[src/rtl/ccd_pkg.sv]
// Types and helpers shared by the consumer/producer pair on either side of
// the async FIFO.
package ccd_pkg;

  localparam int CNT_W = 16;

  typedef enum logic [1:0] {
    IDLE,
    READ,
    PAUSE
  } cons_state_t;

  function automatic logic [CNT_W-1:0] sat_inc(input logic [CNT_W-1:0] v);
    return (v == '1) ? v : v + CNT_W'(1);
  endfunction

endpackage

[src/rtl/seq_checker.sv]
// Compares captured words against an incrementing sequence and keeps the
// error count and the sticky error flag.
module seq_checker
  import ccd_pkg::*;
#(
  parameter int P_DATA_WIDTH = 8,
  parameter int P_SEED       = 0
) (
  input  logic                    clk,
  input  logic                    rst_n,
  input  logic                    clr,
  input  logic                    chk,
  input  logic [P_DATA_WIDTH-1:0] data,
  output logic [CNT_W-1:0]        err_cnt,
  output logic                    err
);

  localparam logic [P_DATA_WIDTH-1:0] SEED = P_DATA_WIDTH'(P_SEED);

  logic [P_DATA_WIDTH-1:0] expected;
  logic                    mismatch;

  assign mismatch = chk && (data != expected);

  // Expected always resyncs to the captured word, so a single dropped or
  // duplicated word costs exactly one error.
  always_ff @(posedge clk or negedge rst_n) begin
    if (!rst_n) begin
      expected <= SEED;
      err_cnt  <= '0;
      err      <= 1'b0;
    end else if (clr) begin
      expected <= SEED;
      err_cnt  <= '0;
      err      <= 1'b0;
    end else if (chk) begin
      expected <= data + P_DATA_WIDTH'(1);
      if (mismatch) begin
        err_cnt <= sat_inc(err_cnt);
        err     <= 1'b1;
      end
    end
  end

endmodule

[src/rtl/fifo_consumer.sv]
// Bursty reader on the async FIFO read port: P_BURST_LEN reads, then
// P_IDLE_CYCLES idle cycles, with captured words checked in sequence.
module fifo_consumer
  import ccd_pkg::*;
#(
  parameter int P_DATA_WIDTH  = 8,
  parameter int P_BURST_LEN   = 4,
  parameter int P_IDLE_CYCLES = 2,
  parameter int P_SEED        = 0
) (
  input  logic                    CON_CLK,
  input  logic                    RST_n,
  input  logic                    I_ENABLE,
  input  logic                    I_CLR,
  input  logic [P_DATA_WIDTH-1:0] I_DATA,
  input  logic                    I_EMPTY,
  output logic                    O_RD_EN,
  output logic [P_DATA_WIDTH-1:0] O_DATA,
  output logic                    O_DATA_VLD,
  output logic [CNT_W-1:0]        O_RD_CNT,
  output logic [CNT_W-1:0]        O_ERR_CNT,
  output logic                    O_ERR
);

  localparam int BW = (P_BURST_LEN < 2) ? 1 : $clog2(P_BURST_LEN);
  localparam int IW = (P_IDLE_CYCLES < 2) ? 1 : $clog2(P_IDLE_CYCLES + 1);
  localparam logic [BW-1:0] BURST_LAST = BW'(P_BURST_LEN - 1);
  localparam logic [IW-1:0] IDLE_LOAD  = IW'(P_IDLE_CYCLES);
  localparam logic [IW-1:0] IDLE_ONE   = IW'(1);

  cons_state_t   state, state_nxt;
  logic [BW-1:0] burst_cnt, burst_nxt;
  logic [IW-1:0] idle_cnt, idle_nxt;
  logic          rd_pend;

  assign O_RD_EN = (state == READ) && !I_EMPTY;

  always_ff @(posedge CON_CLK or negedge RST_n) begin
    if (!RST_n) begin
      state     <= IDLE;
      burst_cnt <= '0;
      idle_cnt  <= '0;
    end else begin
      state     <= state_nxt;
      burst_cnt <= burst_nxt;
      idle_cnt  <= idle_nxt;
    end
  end

  // A read issued in the same cycle enable drops still counts toward the burst.
  always_comb begin
    state_nxt = state;
    burst_nxt = burst_cnt;
    idle_nxt  = idle_cnt;
    case (state)
      IDLE: begin
        if (I_ENABLE) state_nxt = READ;
      end
      READ: begin
        if (O_RD_EN) begin
          if (burst_cnt == BURST_LAST) begin
            burst_nxt = '0;
            if (P_IDLE_CYCLES != 0) begin
              state_nxt = PAUSE;
              idle_nxt  = IDLE_LOAD;
            end
          end else begin
            burst_nxt = burst_cnt + BW'(1);
          end
        end
        if (!I_ENABLE) state_nxt = IDLE;
      end
      PAUSE: begin
        idle_nxt = idle_cnt - IW'(1);
        if (!I_ENABLE)                state_nxt = IDLE;
        else if (idle_cnt == IDLE_ONE) state_nxt = READ;
      end
      default: state_nxt = IDLE;
    endcase
  end

  always_ff @(posedge CON_CLK or negedge RST_n) begin
    if (!RST_n) begin
      rd_pend    <= 1'b0;
      O_DATA     <= '0;
      O_DATA_VLD <= 1'b0;
      O_RD_CNT   <= '0;
    end else begin
      rd_pend    <= O_RD_EN;
      O_DATA_VLD <= rd_pend;
      if (rd_pend) O_DATA <= I_DATA;
      if (I_CLR)        O_RD_CNT <= '0;
      else if (rd_pend) O_RD_CNT <= sat_inc(O_RD_CNT);
    end
  end

  seq_checker #(
    .P_DATA_WIDTH(P_DATA_WIDTH),
    .P_SEED      (P_SEED)
  ) u_chk (
    .clk    (CON_CLK),
    .rst_n  (RST_n),
    .clr    (I_CLR),
    .chk    (rd_pend),
    .data   (I_DATA),
    .err_cnt(O_ERR_CNT),
    .err    (O_ERR)
  );

endmodule

[config.mk]
export PLATFORM = ihp-sg13g2
export DESIGN_NAME = fifo_consumer
export DESIGN_NICKNAME = d
export VERILOG_FILES = /design/src/rtl/ccd_pkg.sv /design/src/rtl/seq_checker.sv /design/src/rtl/fifo_consumer.sv
export SDC_FILE = /design/constraint.sdc
export NUM_CORES = 1
export LEC_CHECK = 0
export ABC_CLOCK_PERIOD_IN_PS = 1400
export BUFFER_PORTS_ARGS = -buffer_cell sg13g2_buf_2
export CAP_MARGIN = 30
export CORE_ASPECT_RATIO = 1.25
export CORE_UTILIZATION = 57
export CTS_BUF_LIST = sg13g2_buf_4
export DETAILED_ROUTE_END_ITERATION = 7
export GPL_TIMING_DRIVEN = 0
export HOLD_SLACK_MARGIN = 0.05
export PLACE_DENSITY = 0.83
export SYNTH_ARGS = -nofsm -noshare
export SYNTH_HDL_FRONTEND = slang
export SYNTH_SLANG_ARGS = --single-unit
[constraint.sdc]
create_clock -name CON_CLK -period 1.4 [get_ports CON_CLK]
set_input_delay 0.07 -clock CON_CLK [delete_from_list [all_inputs] [get_ports CON_CLK]]
set_output_delay 0.07 -clock CON_CLK [all_outputs]
set_load 0.02 [all_outputs]
# Word level (Yosys, flattened, before mapping)

Index checks and enable logic that the tools add are counted.

$add $sub $neg: 5
Multiply operators: 0
Div/mod/pow operators: 0
$lt $le $gt $ge: 0
Eq/ne operators: 15
Shift-type cells: 0
Mux-type cells: 21
Bitwise operators: 0
Reductions and logical operators: 13

Operators with widths:

| operator              | count |
|---|---|
| $mux 16               | 7 |
| $add 16x1->16 const B | 2 |
| $eq 16x16->1 const B  | 2 |
| $mux 8                | 2 |
| $mux 2                | 7 |
| $add 8x1->8 const B   | 1 |
| $ne 2x2->1 const B    | 4 |
| $ne 8x8->1            | 1 |
| $ne 3x3->1 const B    | 2 |
| $pmux 2 s3            | 1 |
| $reduce_and 2->1      | 3 |
| $reduce_and 3->1      | 2 |
| $reduce_bool 2->1     | 3 |
| $eq 2x1->1 const B    | 2 |
| $eq 2x2->1 const B    | 2 |
| $pmux 2 s2            | 1 |
| $reduce_and 4->1      | 1 |
| $mux 1                | 3 |
| $ne 3x2->1 const B    | 1 |
| $add 2x1->2 const B   | 1 |
| $logic_and 1x1->1     | 2 |
| $logic_not 2->1       | 1 |
| $ne 2x1->1 const B    | 1 |
| $sub 2x1->2 const B   | 1 |
| $logic_not 1->1       | 1 |

Register bits after elaboration: 57
Bits in latches: 0
Memory bits (writable): 0
Bits in read-only memories: 0
Bits of input ports: 13
Output and inout port bits: 43
Word-level logic and storage cells: 64
Memories: 0

# Depth between registers and ports, before layout

Gate-level depths: netlist of the first run.

Depth in word-level cells: 5
Mapped depth: 6
Gate-level depth less buffers: 5

# Cells and area by module

From an unflattened synthesis of the first run, not the netlist that was laid out.

Cell total of the unflattened synthesis: 300
Area total of the unflattened synthesis: 5345.2 sq um

Modules (own cells, without submodules):

| module        | instances | cells an instance | area an instance (sq um) |
|---|---|---|---|
| fifo_consumer | 1         | 144               | 2761.5 |
| seq_checker   | 1         | 156               | 2583.7 |

# Worst setup path before layout of the first run

Ideal clock, no wire load.

Path kind: register to register
Start point: register O_RD_CNT[6]
End point: register O_RD_CNT[1]
Setup time: 0.122 ns
Arrival: 1.151 ns
Path slack: 0.128 ns
Stages on the path, launching flop included: 6
Path buffers: 0
Clock period less this slack: 1.272 ns
Cell sequence: dfrbpq_1 and4_2 and4_2 nand4_1 nand3_1 mux2_1

Word-level cells in the longest chain between the ends: 3

RTL lines:

| item                              | line                | RTL |
|---|---|---|
| start: declaration                | fifo_consumer.sv:20 | `output logic [CNT_W-1:0] O_RD_CNT,` |
| start signal: assignment          | fifo_consumer.sv:93 | `else if (rd_pend) O_RD_CNT <= sat_inc(O_RD_CNT);` |
| $eq 16x16->1                      | ccd_pkg.sv:14       | `return (v == '1) ? v : v + CNT_W'(1);` |
| $ne 2x2->1 (no source line)       | -                   |  |
| $reduce_and 2->1 (no source line) | -                   |  |

Every way passes these cells.
A chain may end at the register's enable or synchronous reset.

# Final worst setup path of the first run

Start point: input I_DATA[0]
End point: register u_chk.err_cnt[5]

Word-level cells in the longest chain between the ends: 4

RTL lines:

| item                               | line                | RTL |
|---|---|---|
| start: declaration                 | fifo_consumer.sv:15 | `input logic [P_DATA_WIDTH-1:0] I_DATA,` |
| $ne 8x8->1                         | seq_checker.sv:23   | `assign mismatch = chk && (data != expected);` |
| $logic_and 1x1->1                  | seq_checker.sv:23   |  |
| $reduce_bool 2->1 (no source line) | -                   |  |
| $reduce_and 3->1 (no source line)  | -                   |  |
| end signal: assignment             | seq_checker.sv:39   | `err_cnt <= sat_inc(err_cnt);` |
| end: declaration                   | seq_checker.sv:14   | `output logic [CNT_W-1:0] err_cnt,` |

Every way passes these cells.

==> out/results.ini, run 1 <==
[outcome]
status = finished with violations
failed_checks = max-fanout violations

[floorplan]
start_util = 0.583
num_rows = 28
die_x_um = 121
pin_count = 56
core-area_um2 = 9040
nWellTaps = 0
die_y_um = 143
dieArea_um2 = 17200

[final_layout]
synthToLayoutAreaGrowth_pct = 23.1
instances_no_fill = 407
n_fill_cell = 414
num_antenna_cells = 0
fin_nets = 415
layout-drive-gt1-share = 0.226

[place]
detailed_place_hpwl_um = 7520
pre_cts_ws_ns = -0.327
dp.cells = 367
place_congestion = 0.474
portBuffers = 54

[global_routing]
grt_max_degree = 17
grt_pass1_wl_um = 16800
grtUsageTotal = 0.0899
antenna_found_initial = 0
gr-total-overflow = 0
grt_pass1_vias = 2511

[sta]
finalHoldViolCount = 0
timing.fmax_ghz = 0.747
rsz0062_at_grt = false
worst_pin_slew_ns = 0.251
drv_fanout = 1
setup_violations = 0
slew_viol_final = 0
min_period_ns = 1.34
min_period_over_period = 0.956
relSlewSlack = 0.900
timing.final.ws_setup_ns = 0.0611
skew_ns = 0.00541

[setup_path]
r2r-start = O_RD_CNT[6]
crit_end = u_chk.err_cnt[5]
r2r-end = O_RD_CNT[3]
worstSetupEndpointType = flop
arrival_ns = 1.48
crit_path_start = I_DATA[0]
critPathKind = in2reg
r2r_cells = 6
critical_path_required_ns = 1.54
path_max_fanout = 8
rrSetupSlack_ns = 0.10
startpoint_type = input pin

[yosys]
yosys-top-cells-count = dfrbpq_1 (57), a21oi_1 (33), xnor2_1 (21)
syn_inst = 289
synth.distinct_cells = 26
ys.flop_type = dfrbpq_1
synth-seq-cells = 57
synth_area_um2 = 5270
yosysMostFrequentCell = dfrbpq_1
yosysTopAreaCell = dfrbpq_1
synth.area.top_cells = dfrbpq_1 (53%), xnor2_1 (5.8%), a21oi_1 (5.7%)
yosys_warnings = 1
synth_area_per_cell_um2 = 18.2
synth_nets = 302
ys_seq_area_frac = 0.530
synth.top_cell.area_share = 0.530

[route]
routedWlPerCell_um = 25.7
via_per_inst = 6.23
drc = 0
dr.pass1.iters = 4
num_vias = 2535
drt_iter0_drc = 194
wirelength_um = 10500
ant_nets = 0

[power]
vdd_drop_max_mv = 13.6
leakage_nw = 199
p_total_w = 0.00383
cellPowerDensity_nw_per_um2 = 591

[clocking]
cts_tree = built
cts_sinks = 57
clockRootBuffer = buf_4
cts_max_level = 4
path_clk_slew_ns = 0.04
cts-buffers-inserted = 17
insertion_delay_ns = 0.27
max-clock-path-buffers = 2

[job]
maxCapViolCount = 0

[hold_path]
min_path_type = in2async

worst max-delay path: stages:
cell and delay [ns]:
dlygate4sd3_1 0.36, buf_2 0.12, xor2_1 0.12, nor4_2 0.23, buf_1 0.15, buf_2 0.14
a21oi_1 0.11, xnor2_1 0.11, o21ai_1 0.08
cells in the final DEF (no fill, tap or decap), types with 15 or more instances in the layout:
cell      count
a21oi_1      32
buf_1        32
buf_2        63
buf_4        22
dfrbpq_1     56
nand4_1      15
nor2_1       19
o21ai_1      19
xnor2_1      21
xor2_1       18
state kept, by name, summed over array words and instances (netlist names):
| signal | count |
|---|---|
| O_RD_CNT | 16 |
| u_chk.err_cnt | 16 |
| O_DATA | 8 |
| u_chk.expected | 8 |
| burst_cnt | 2 |
| idle_cnt | 2 |
| state | 2 |
| O_DATA_VLD | 1 |
| rd_pend | 1 |
| u_chk.err | 1 |
worst min path at each step:
| stage | end | depth (start not counted) |
|---|---|---|
| after global placement | O_DATA_VLD | 0 |
| after detailed placement | O_DATA_VLD | 0 |
| after floorplan | state[0] | 1 |
| after global routing | u_chk.expected[6] | 2 |
| final | u_chk.expected[6] | 2 |
| after CTS | u_chk.expected[6] | 2 |
logic make-up (layout without fill, tap and decap cells):
family	Yosys count	after routing	share of synthesized area
buffers and inverters	23	141	0.0323
multiplexers	14	14	0.0482
AND/OR/NAND/NOR	101	101	0.186
AO/OA/AOI/OAI	55	55	0.0963
XOR/XNOR	39	39	0.107
flip-flops	57	57	0.530
cell type report:
| class | instances | area (um^2) | area share |
|---|---|---|---|
| inverter | 6 | 32.7 | 0.00503 |
| clock inverter | 7 | 38.1 | 0.00587 |
| timing repair buffer | 94 | 924 | 0.142 |
| buffer | 17 | 140 | 0.0215 |
| clock buffer | 17 | 247 | 0.0380 |
| multi-input combinational | 209 | 2320 | 0.357 |
| sequential | 57 | 2790 | 0.431 |
what timing repair did:
item | in CTS | in global routing
gates resized for setup | 7 | 9
endpoints found under the hold margin | 13 | 0
setup buffers | 1 | 5
setup endpoints to repair | 20 | 28
hold buffers | 10 | 0
pin swaps | 1 | 2
power by group:
group,switching (W),internal [W]
Clock,0.000398,0.000455
Combinational,0.000252,0.000227
Sequential,0.0000784,0.00242
Total,0.000728,0.00310
per-layer routing:
metal | global-route usage | vias to the layer above | routed length [um]
Metal3 | 0.121 | 80 | 4090
Metal5 | 0 | - | 24
Metal1 | - | 1291 | -
Metal2 | 0.250 | 1161 | 5800
Metal4 | 0.00412 | 3 | 539
through the flow:
| step | cell area (um^2) | utilization | hold WS (ns) | TNS (ns) |
|---|---|---|---|---|
| detailed placement | 5940 | 0.657 | 0.206 | -2.91 |
| global placement | 5760 | 0.637 | 0.196 | 0 |
| CTS | 6410 | 0.709 | 0.0938 | 0 |
| global route | 6490 | 0.718 | 0.0838 | 0 |
| finish | 6490 | 0.718 | 0.106 | 0 |
| floorplan | 5270 | - | 0.157 | 0 |
(Power assumes the default switching activity.)
==> run 2, diff against run 1 <==
- ABC_CLOCK_PERIOD_IN_PS: 1400 -> 1250
- clock period: 1.4 -> 1.25 ns (I/O delays scaled with it)
==> run 2 against run 1 <==
- the run still ends with max-fanout violations unresolved
- cell count increased by 4.4%
- sequential power increased by 12%
- sequential cell count unchanged
- combinational power increased by 17%
- critical path type unchanged
- largest power group unchanged
==> out/results.ini, run 2 (synthesis results as in run 1) <==
[outcome]
status = finished with violations
failed_checks = max-fanout violations

[setup_path]
path_max_fanout = 8  ; unchanged
critical_path_required_ns = 1.40  ; -0.14 ns
worstSetupEndpointType = flop
crit_chain = dlygate4sd3_1, buf_2, xor2_1, nor4_2, buf_1, buf_4, a21oi_1, xnor2_1, o21ai_1
cp_top_family = buffers and inverters
startpoint_type = input pin
critPathMaxStageDelay_ns = 0.36  ; about the same
crit_slowest_cell = dlygate4sd3_1
critPathBufInv = 4  ; unchanged
critPathKind = in2reg
arrival_ns = 1.36  ; -0.12 ns

[power]
cellPowerDensity_nw_per_um2 = 651  ; +10%
vdd_drop_max_mv = 5.19  ; -62%
leakage_nw = 196  ; -1.3%

[global_routing]
grt_pass1_vias = 2526  ; +0.60%
gr-total-overflow = 0  ; unchanged
grt_pass1_wl_um = 16300  ; -3.0%
grtUsageTotal = 0.0871  ; -0.00289
antenna_found_initial = 0  ; unchanged
grt_max_degree = 17  ; unchanged

[place]
pre_cts_ws_ns = -0.472  ; -0.145 ns
place_congestion = 0.506  ; +6.6%
dp.cells = 367  ; unchanged
portBuffers = 54  ; unchanged
detailed_place_hpwl_um = 7580  ; +0.70%

[route]
wl_metal3_um = 4140  ; +1.2%
num_vias = 2545  ; +0.39%
drt-metal2-wl_um = 5920  ; +2.2%
wirelength_um = 10400  ; -0.39%
ant_nets = 0  ; unchanged
via_per_inst = 5.99  ; -3.9%
wl_metal4_um = 349  ; -35%
drt_iter0_drc = 177  ; -8.8%
routedWlPerCell_um = 24.5  ; -4.6%
routed.top_layer = Metal4
dr.pass1.iters = 4  ; unchanged
drc = 0  ; unchanged

[floorplan]
die_y_um = 143  ; unchanged
pin_count = 56  ; unchanged
die_x_um = 121  ; unchanged
num_rows = 28  ; unchanged
dieArea_um2 = 17200  ; unchanged
core-area_um2 = 9040  ; unchanged
nWellTaps = 0  ; unchanged
start_util = 0.583  ; unchanged

[hold_path]
min_path_type = in2reg

[final_layout]
layout_commonest_cell = buf_2
final_cell_mix = buf_2 (59), dfrbpq_1 (47), buf_1 (40)
layout-drive-gt1-share = 0.252  ; +0.0257
synthToLayoutAreaGrowth_pct = 27.3
instances_no_fill = 425  ; +4.4%
n_fill_cell = 373  ; -9.9%
fin_nets = 425  ; +2.4%
reg.largest.list = O_RD_CNT x16, u_chk.err_cnt x16
num_antenna_cells = 0  ; unchanged

[clocking]
insertion_delay_ns = 0.29  ; +0.02 ns
cts_tree = built
path_clk_slew_ns = 0.04  ; about the same
cts-buffers-inserted = 17  ; unchanged
cts_max_level = 4  ; unchanged
clockRootBuffer = buf_4
cts_sinks = 57  ; unchanged
max-clock-path-buffers = 2  ; unchanged

[sta]
min_period_over_period = 0.969
slew_viol_final = 0  ; unchanged
fin_hold_ws_ns = 0.0826  ; -0.0232 ns
drv_fanout = 1  ; unchanged
setup_violations = 0  ; unchanged
finalHoldViolCount = 0  ; unchanged
worst_pin_slew_ns = 0.234  ; -0.0171 ns
skew_ns = 0.00983  ; +0.00442 ns
timing.fmax_ghz = 0.826
timing.final.ws_setup_ns = 0.0390  ; -0.0221 ns
min_period_ns = 1.21
relSlewSlack = 0.907  ; +0.00683

[job]
maxCapViolCount = 0  ; unchanged

## run 2: cell count changes in the layout (fill, tap and decap cells not counted), moves of 2 or more
cell | before | now
buf_1 | 32 | 40
inv_1 | 13 | 21
nand2_2 | 0 | 2
dfrbpq_2 | 1 | 10
dfrbpq_1 | 56 | 47
buf_8 | 1 | 5
buf_2 | 63 | 59
buf_4 | 22 | 24
nand2_1 | 13 | 11
## run 2: per-layer routing
layer   up-vias  GRT usage
Metal2     1159      0.245
Metal5        -          0
Metal1     1318          -
Metal4        0          0
Metal3       68      0.118
## run 2: what timing repair did
| item | in CTS | in global routing |
|---|---|---|
| endpoints found under the setup margin | 39 | 32 |
| hold endpoints to repair | 14 | 0 |
| hold buffers | 10 | 0 |
| setup buffers | 5 | 14 |
| gates resized for setup | 17 | 20 |
| pin swaps | 4 | 7 |
## run 2: path summary, 6_finish.rpt
check	slack [ns]	end	start	cells after the start
max	0.04	u_chk.err_cnt[6]	I_DATA[6]	9
min	0.08	u_chk.expected[1]	I_DATA[0]	4
max in group asynchronous	0.60	O_RD_CNT[13]	RST_n	4
min reg2reg	0.22	O_DATA_VLD	rd_pend	0
min in group asynchronous	0.12	state[0]	RST_n	2
max reg2reg	0.04	O_RD_CNT[7]	O_RD_CNT[6]	6
## run 2: layout make-up
cell class / instances / area (um^2) / share of cell area
inverter: 6 / 32.7 / 0.00487
buffer: 14 / 149 / 0.0222
clock inverter: 15 / 81.6 / 0.0122
sequential: 57 / 2810 / 0.419
multi-input combinational: 209 / 2330 / 0.347
timing repair buffer: 107 / 1060 / 0.158
clock buffer: 17 / 247 / 0.0368
## run 2: report_power, final
part | switching [W] | internal, W
Sequential | 0.0000843 | 0.00271
Combinational | 0.000285 | 0.000274
Clock | 0.000477 | 0.000529
Total | 0.000846 | 0.00352
## run 2: stage by stage
step                      setup TNS [ns]  area, um^2   util  power [W]
after floorplan                  -0.0155        5280      -    0.00310
after global placement            -0.365        5770  0.638    0.00327
after detailed placement           -6.78        5940  0.657    0.00332
after CTS                              0        6550  0.724    0.00436
after global routing             -0.0242        6710  0.742    0.00453
final                                  0        6710  0.742    0.00436
## run 2: worst min-delay path: stages
cell	delay [ns]
buf_2	0.09
xor2_1	0.07
nor2_1	0.06
nor3_1	0.04
==> run 3, diff against run 2 <==
- SETUP_SLACK_MARGIN: default -> 0.4
==> run 3 against run 2 <==
- the flow finishes with violations (max-fanout violations, negative setup slack)
- global-route usage increased by 2.0 points
- highest routed layer is now Metal5
- worst setup slack worse by 0.047 ns
- combinational power grew 56%
- clock skew is 0.0011 ns lower
- power grew 8.4%
- critical path type is now reg2reg
- sequential share of layout area down 5.8 points
- non-clock buffer count grew 34
==> out/results.ini, run 3 (synthesis results as in run 1) <==
[final_layout]
reg.largest.list = O_RD_CNT x16, u_chk.err_cnt x16
synthToLayoutAreaGrowth_pct = 49.3
fin_nets = 459  ; +8.0%
design_area_um2 = 7870  ; +17%
layout-drive-gt1-share = 0.403  ; +0.151
instances_no_fill = 459  ; +8.0%
num_antenna_cells = 0  ; unchanged
final_cell_mix = buf_2 (64), buf_1 (49), dfrbpq_1 (32)
n_fill_cell = 250  ; -33%
layout_commonest_cell = buf_2

[hold_path]
min_path_type = in2reg
hold_depth = 4  ; unchanged

[clocking]
max-clock-path-buffers = 2  ; unchanged
cts_tree = built
cts_sinks = 57  ; unchanged
path_clk_slew_ns = 0.04  ; about the same
clockRootBuffer = buf_4
cts_max_level = 4  ; unchanged
cts-buffers-inserted = 17  ; unchanged
insertion_delay_ns = 0.28  ; about the same

[global_routing]
grt_max_degree = 17  ; unchanged
gr-total-overflow = 0  ; unchanged
antenna_found_initial = 0  ; unchanged
grt_pass1_wl_um = 19900  ; +22%
grtUsageTotal = 0.107  ; +0.0197
grt_pass1_vias = 2852  ; +13%

[route]
drc = 0  ; unchanged
ant_nets = 0  ; unchanged
num_vias = 3183  ; +25%
dr.pass1.iters = 4  ; unchanged
wirelength_um = 15500  ; +49%
drt_iter0_drc = 377  ; +110%
via_per_inst = 6.93  ; +16%
routedWlPerCell_um = 33.8  ; +38%

[sta]
drv_fanout = 1  ; unchanged
min_period_over_period = 1.01  ; +0.0380
relSlewSlack = 0.893  ; -0.0137
min_period_ns = 1.26  ; +0.0475 ns
slew_viol_final = 0  ; unchanged
rsz0062_at_grt = true
finalHoldViolCount = 0  ; unchanged
skew_ns = 0.00872  ; -0.00112 ns
worst_pin_slew_ns = 0.269  ; +0.0345 ns
timing.final.ws_setup_ns = -0.00850  ; -0.0475 ns
timing.fmax_ghz = 0.795  ; -3.8%
setup_violations = 3  ; +3

[setup_path]
r2r-start = u_chk.expected[0]
crit_path_start = u_chk.expected[0]
critPathKind = reg2reg
rrSetupSlack_ns = -0.009  ; -0.05 ns
startpoint_type = flop
worstSetupEndpointType = flop
critical_path_required_ns = 1.39  ; about the same
path_max_fanout = 3  ; -5
crit_end = u_chk.err_cnt[1]
arrival_ns = 1.40  ; +0.04 ns
r2r_cells = 8  ; +2
r2r-end = u_chk.err_cnt[1]

[outcome]
failed_checks = max-fanout violations, negative setup slack
status = finished with violations

[floorplan]
num_rows = 28  ; unchanged
dieArea_um2 = 17200  ; unchanged
die_y_um = 143  ; unchanged
start_util = 0.583  ; unchanged
core-area_um2 = 9040  ; unchanged
pin_count = 56  ; unchanged
nWellTaps = 0  ; unchanged
die_x_um = 121  ; unchanged

[power]
vdd_drop_max_mv = 7.30  ; +41%
leakage_nw = 165  ; -16%
cellPowerDensity_nw_per_um2 = 601  ; -7.6%

[place]
placed_cell_area_um2 = 6170  ; +3.8%
portBuffers = 54  ; unchanged
detailed_place_hpwl_um = 7890  ; +4.1%
place_congestion = 0.484  ; -4.3%
dp.cells = 366  ; -0.27%

[job]
maxCapViolCount = 0  ; unchanged

==> run 3: changes by cell type in the layout (fill, tap and decap cells not counted), sizes merged <==
cell / delta
buf: +34
==> run 3: report_power, final <==
group	internal, W	switching, W
clock network	0.000530	0.000505
registers	0.00272	0.000102
logic	0.000475	0.000400
==> run 3: layout make-up <==
cell class              instances  area (um^2)  area share
clock buffers                  17          247      0.0313
repair buffers                138         1820       0.232
clock inverters                15         81.6      0.0104
inverters                       6         34.5     0.00438
plain buffers                  17          339      0.0431
flip-flops and latches         57         2840       0.360
multi-input cells             209         2510       0.319
==> run 3: metal layers <==
layer | routed length [um] | share of wire | vias up | global-route usage
Metal4 | 2020 | 0.13 | 8 | 0.00220
Metal5 | 28 | 0.0018 | - | 0
Metal3 | 5310 | 0.34 | 267 | 0.134
Metal1 | - | - | 1387 | -
Metal2 | 8140 | 0.52 | 1521 | 0.312
==> run 3: worst max-delay path, stage by stage, from the launching register on <==
cell and delay (ns):
dfrbpq_2 0.20, xor2_1 0.11, nor4_2 0.20, buf_1 0.14
buf_8 0.09, buf_2 0.08, a21oi_2 0.07, xnor2_1 0.12
o21ai_1 0.12
==> run 3: worst min path at each step <==
stage	start	endpoint	slack (ns)
floorplan	I_ENABLE	state[0]	0.15
global placement	rd_pend	O_DATA_VLD	0.20
detailed placement	rd_pend	O_DATA_VLD	0.19
CTS	I_DATA[5]	u_chk.expected[5]	0.06
global route	I_DATA[4]	u_chk.expected[6]	0.10
finish	I_DATA[5]	u_chk.expected[6]	0.14
==> run 3: timing repair <==
action                                  CTS  global route
resized for setup                        61            44
hold buffers                             10             0
endpoints found under the setup margin   52            55
pin swaps                                21            20
hold endpoints to repair                 14             0
setup buffers                            32            19
cloned                                    0             0
==> run 3: metrics by stage <==
step | power [W] | TNS (ns) | util | hold slack (ns) | worst slack, ns
floorplan | 0.00314 | 0 | - | 0.149 | 0.0477
global placement | 0.00331 | -0.659 | 0.663 | 0.196 | -0.0606
detailed placement | 0.00336 | -8.38 | 0.682 | 0.195 | -0.502
CTS | 0.00453 | 0 | 0.813 | 0.0601 | 0.0882
global route | 0.00490 | -0.535 | 0.871 | 0.105 | -0.0608
finish | 0.00473 | -0.0228 | 0.871 | 0.141 | -0.00850
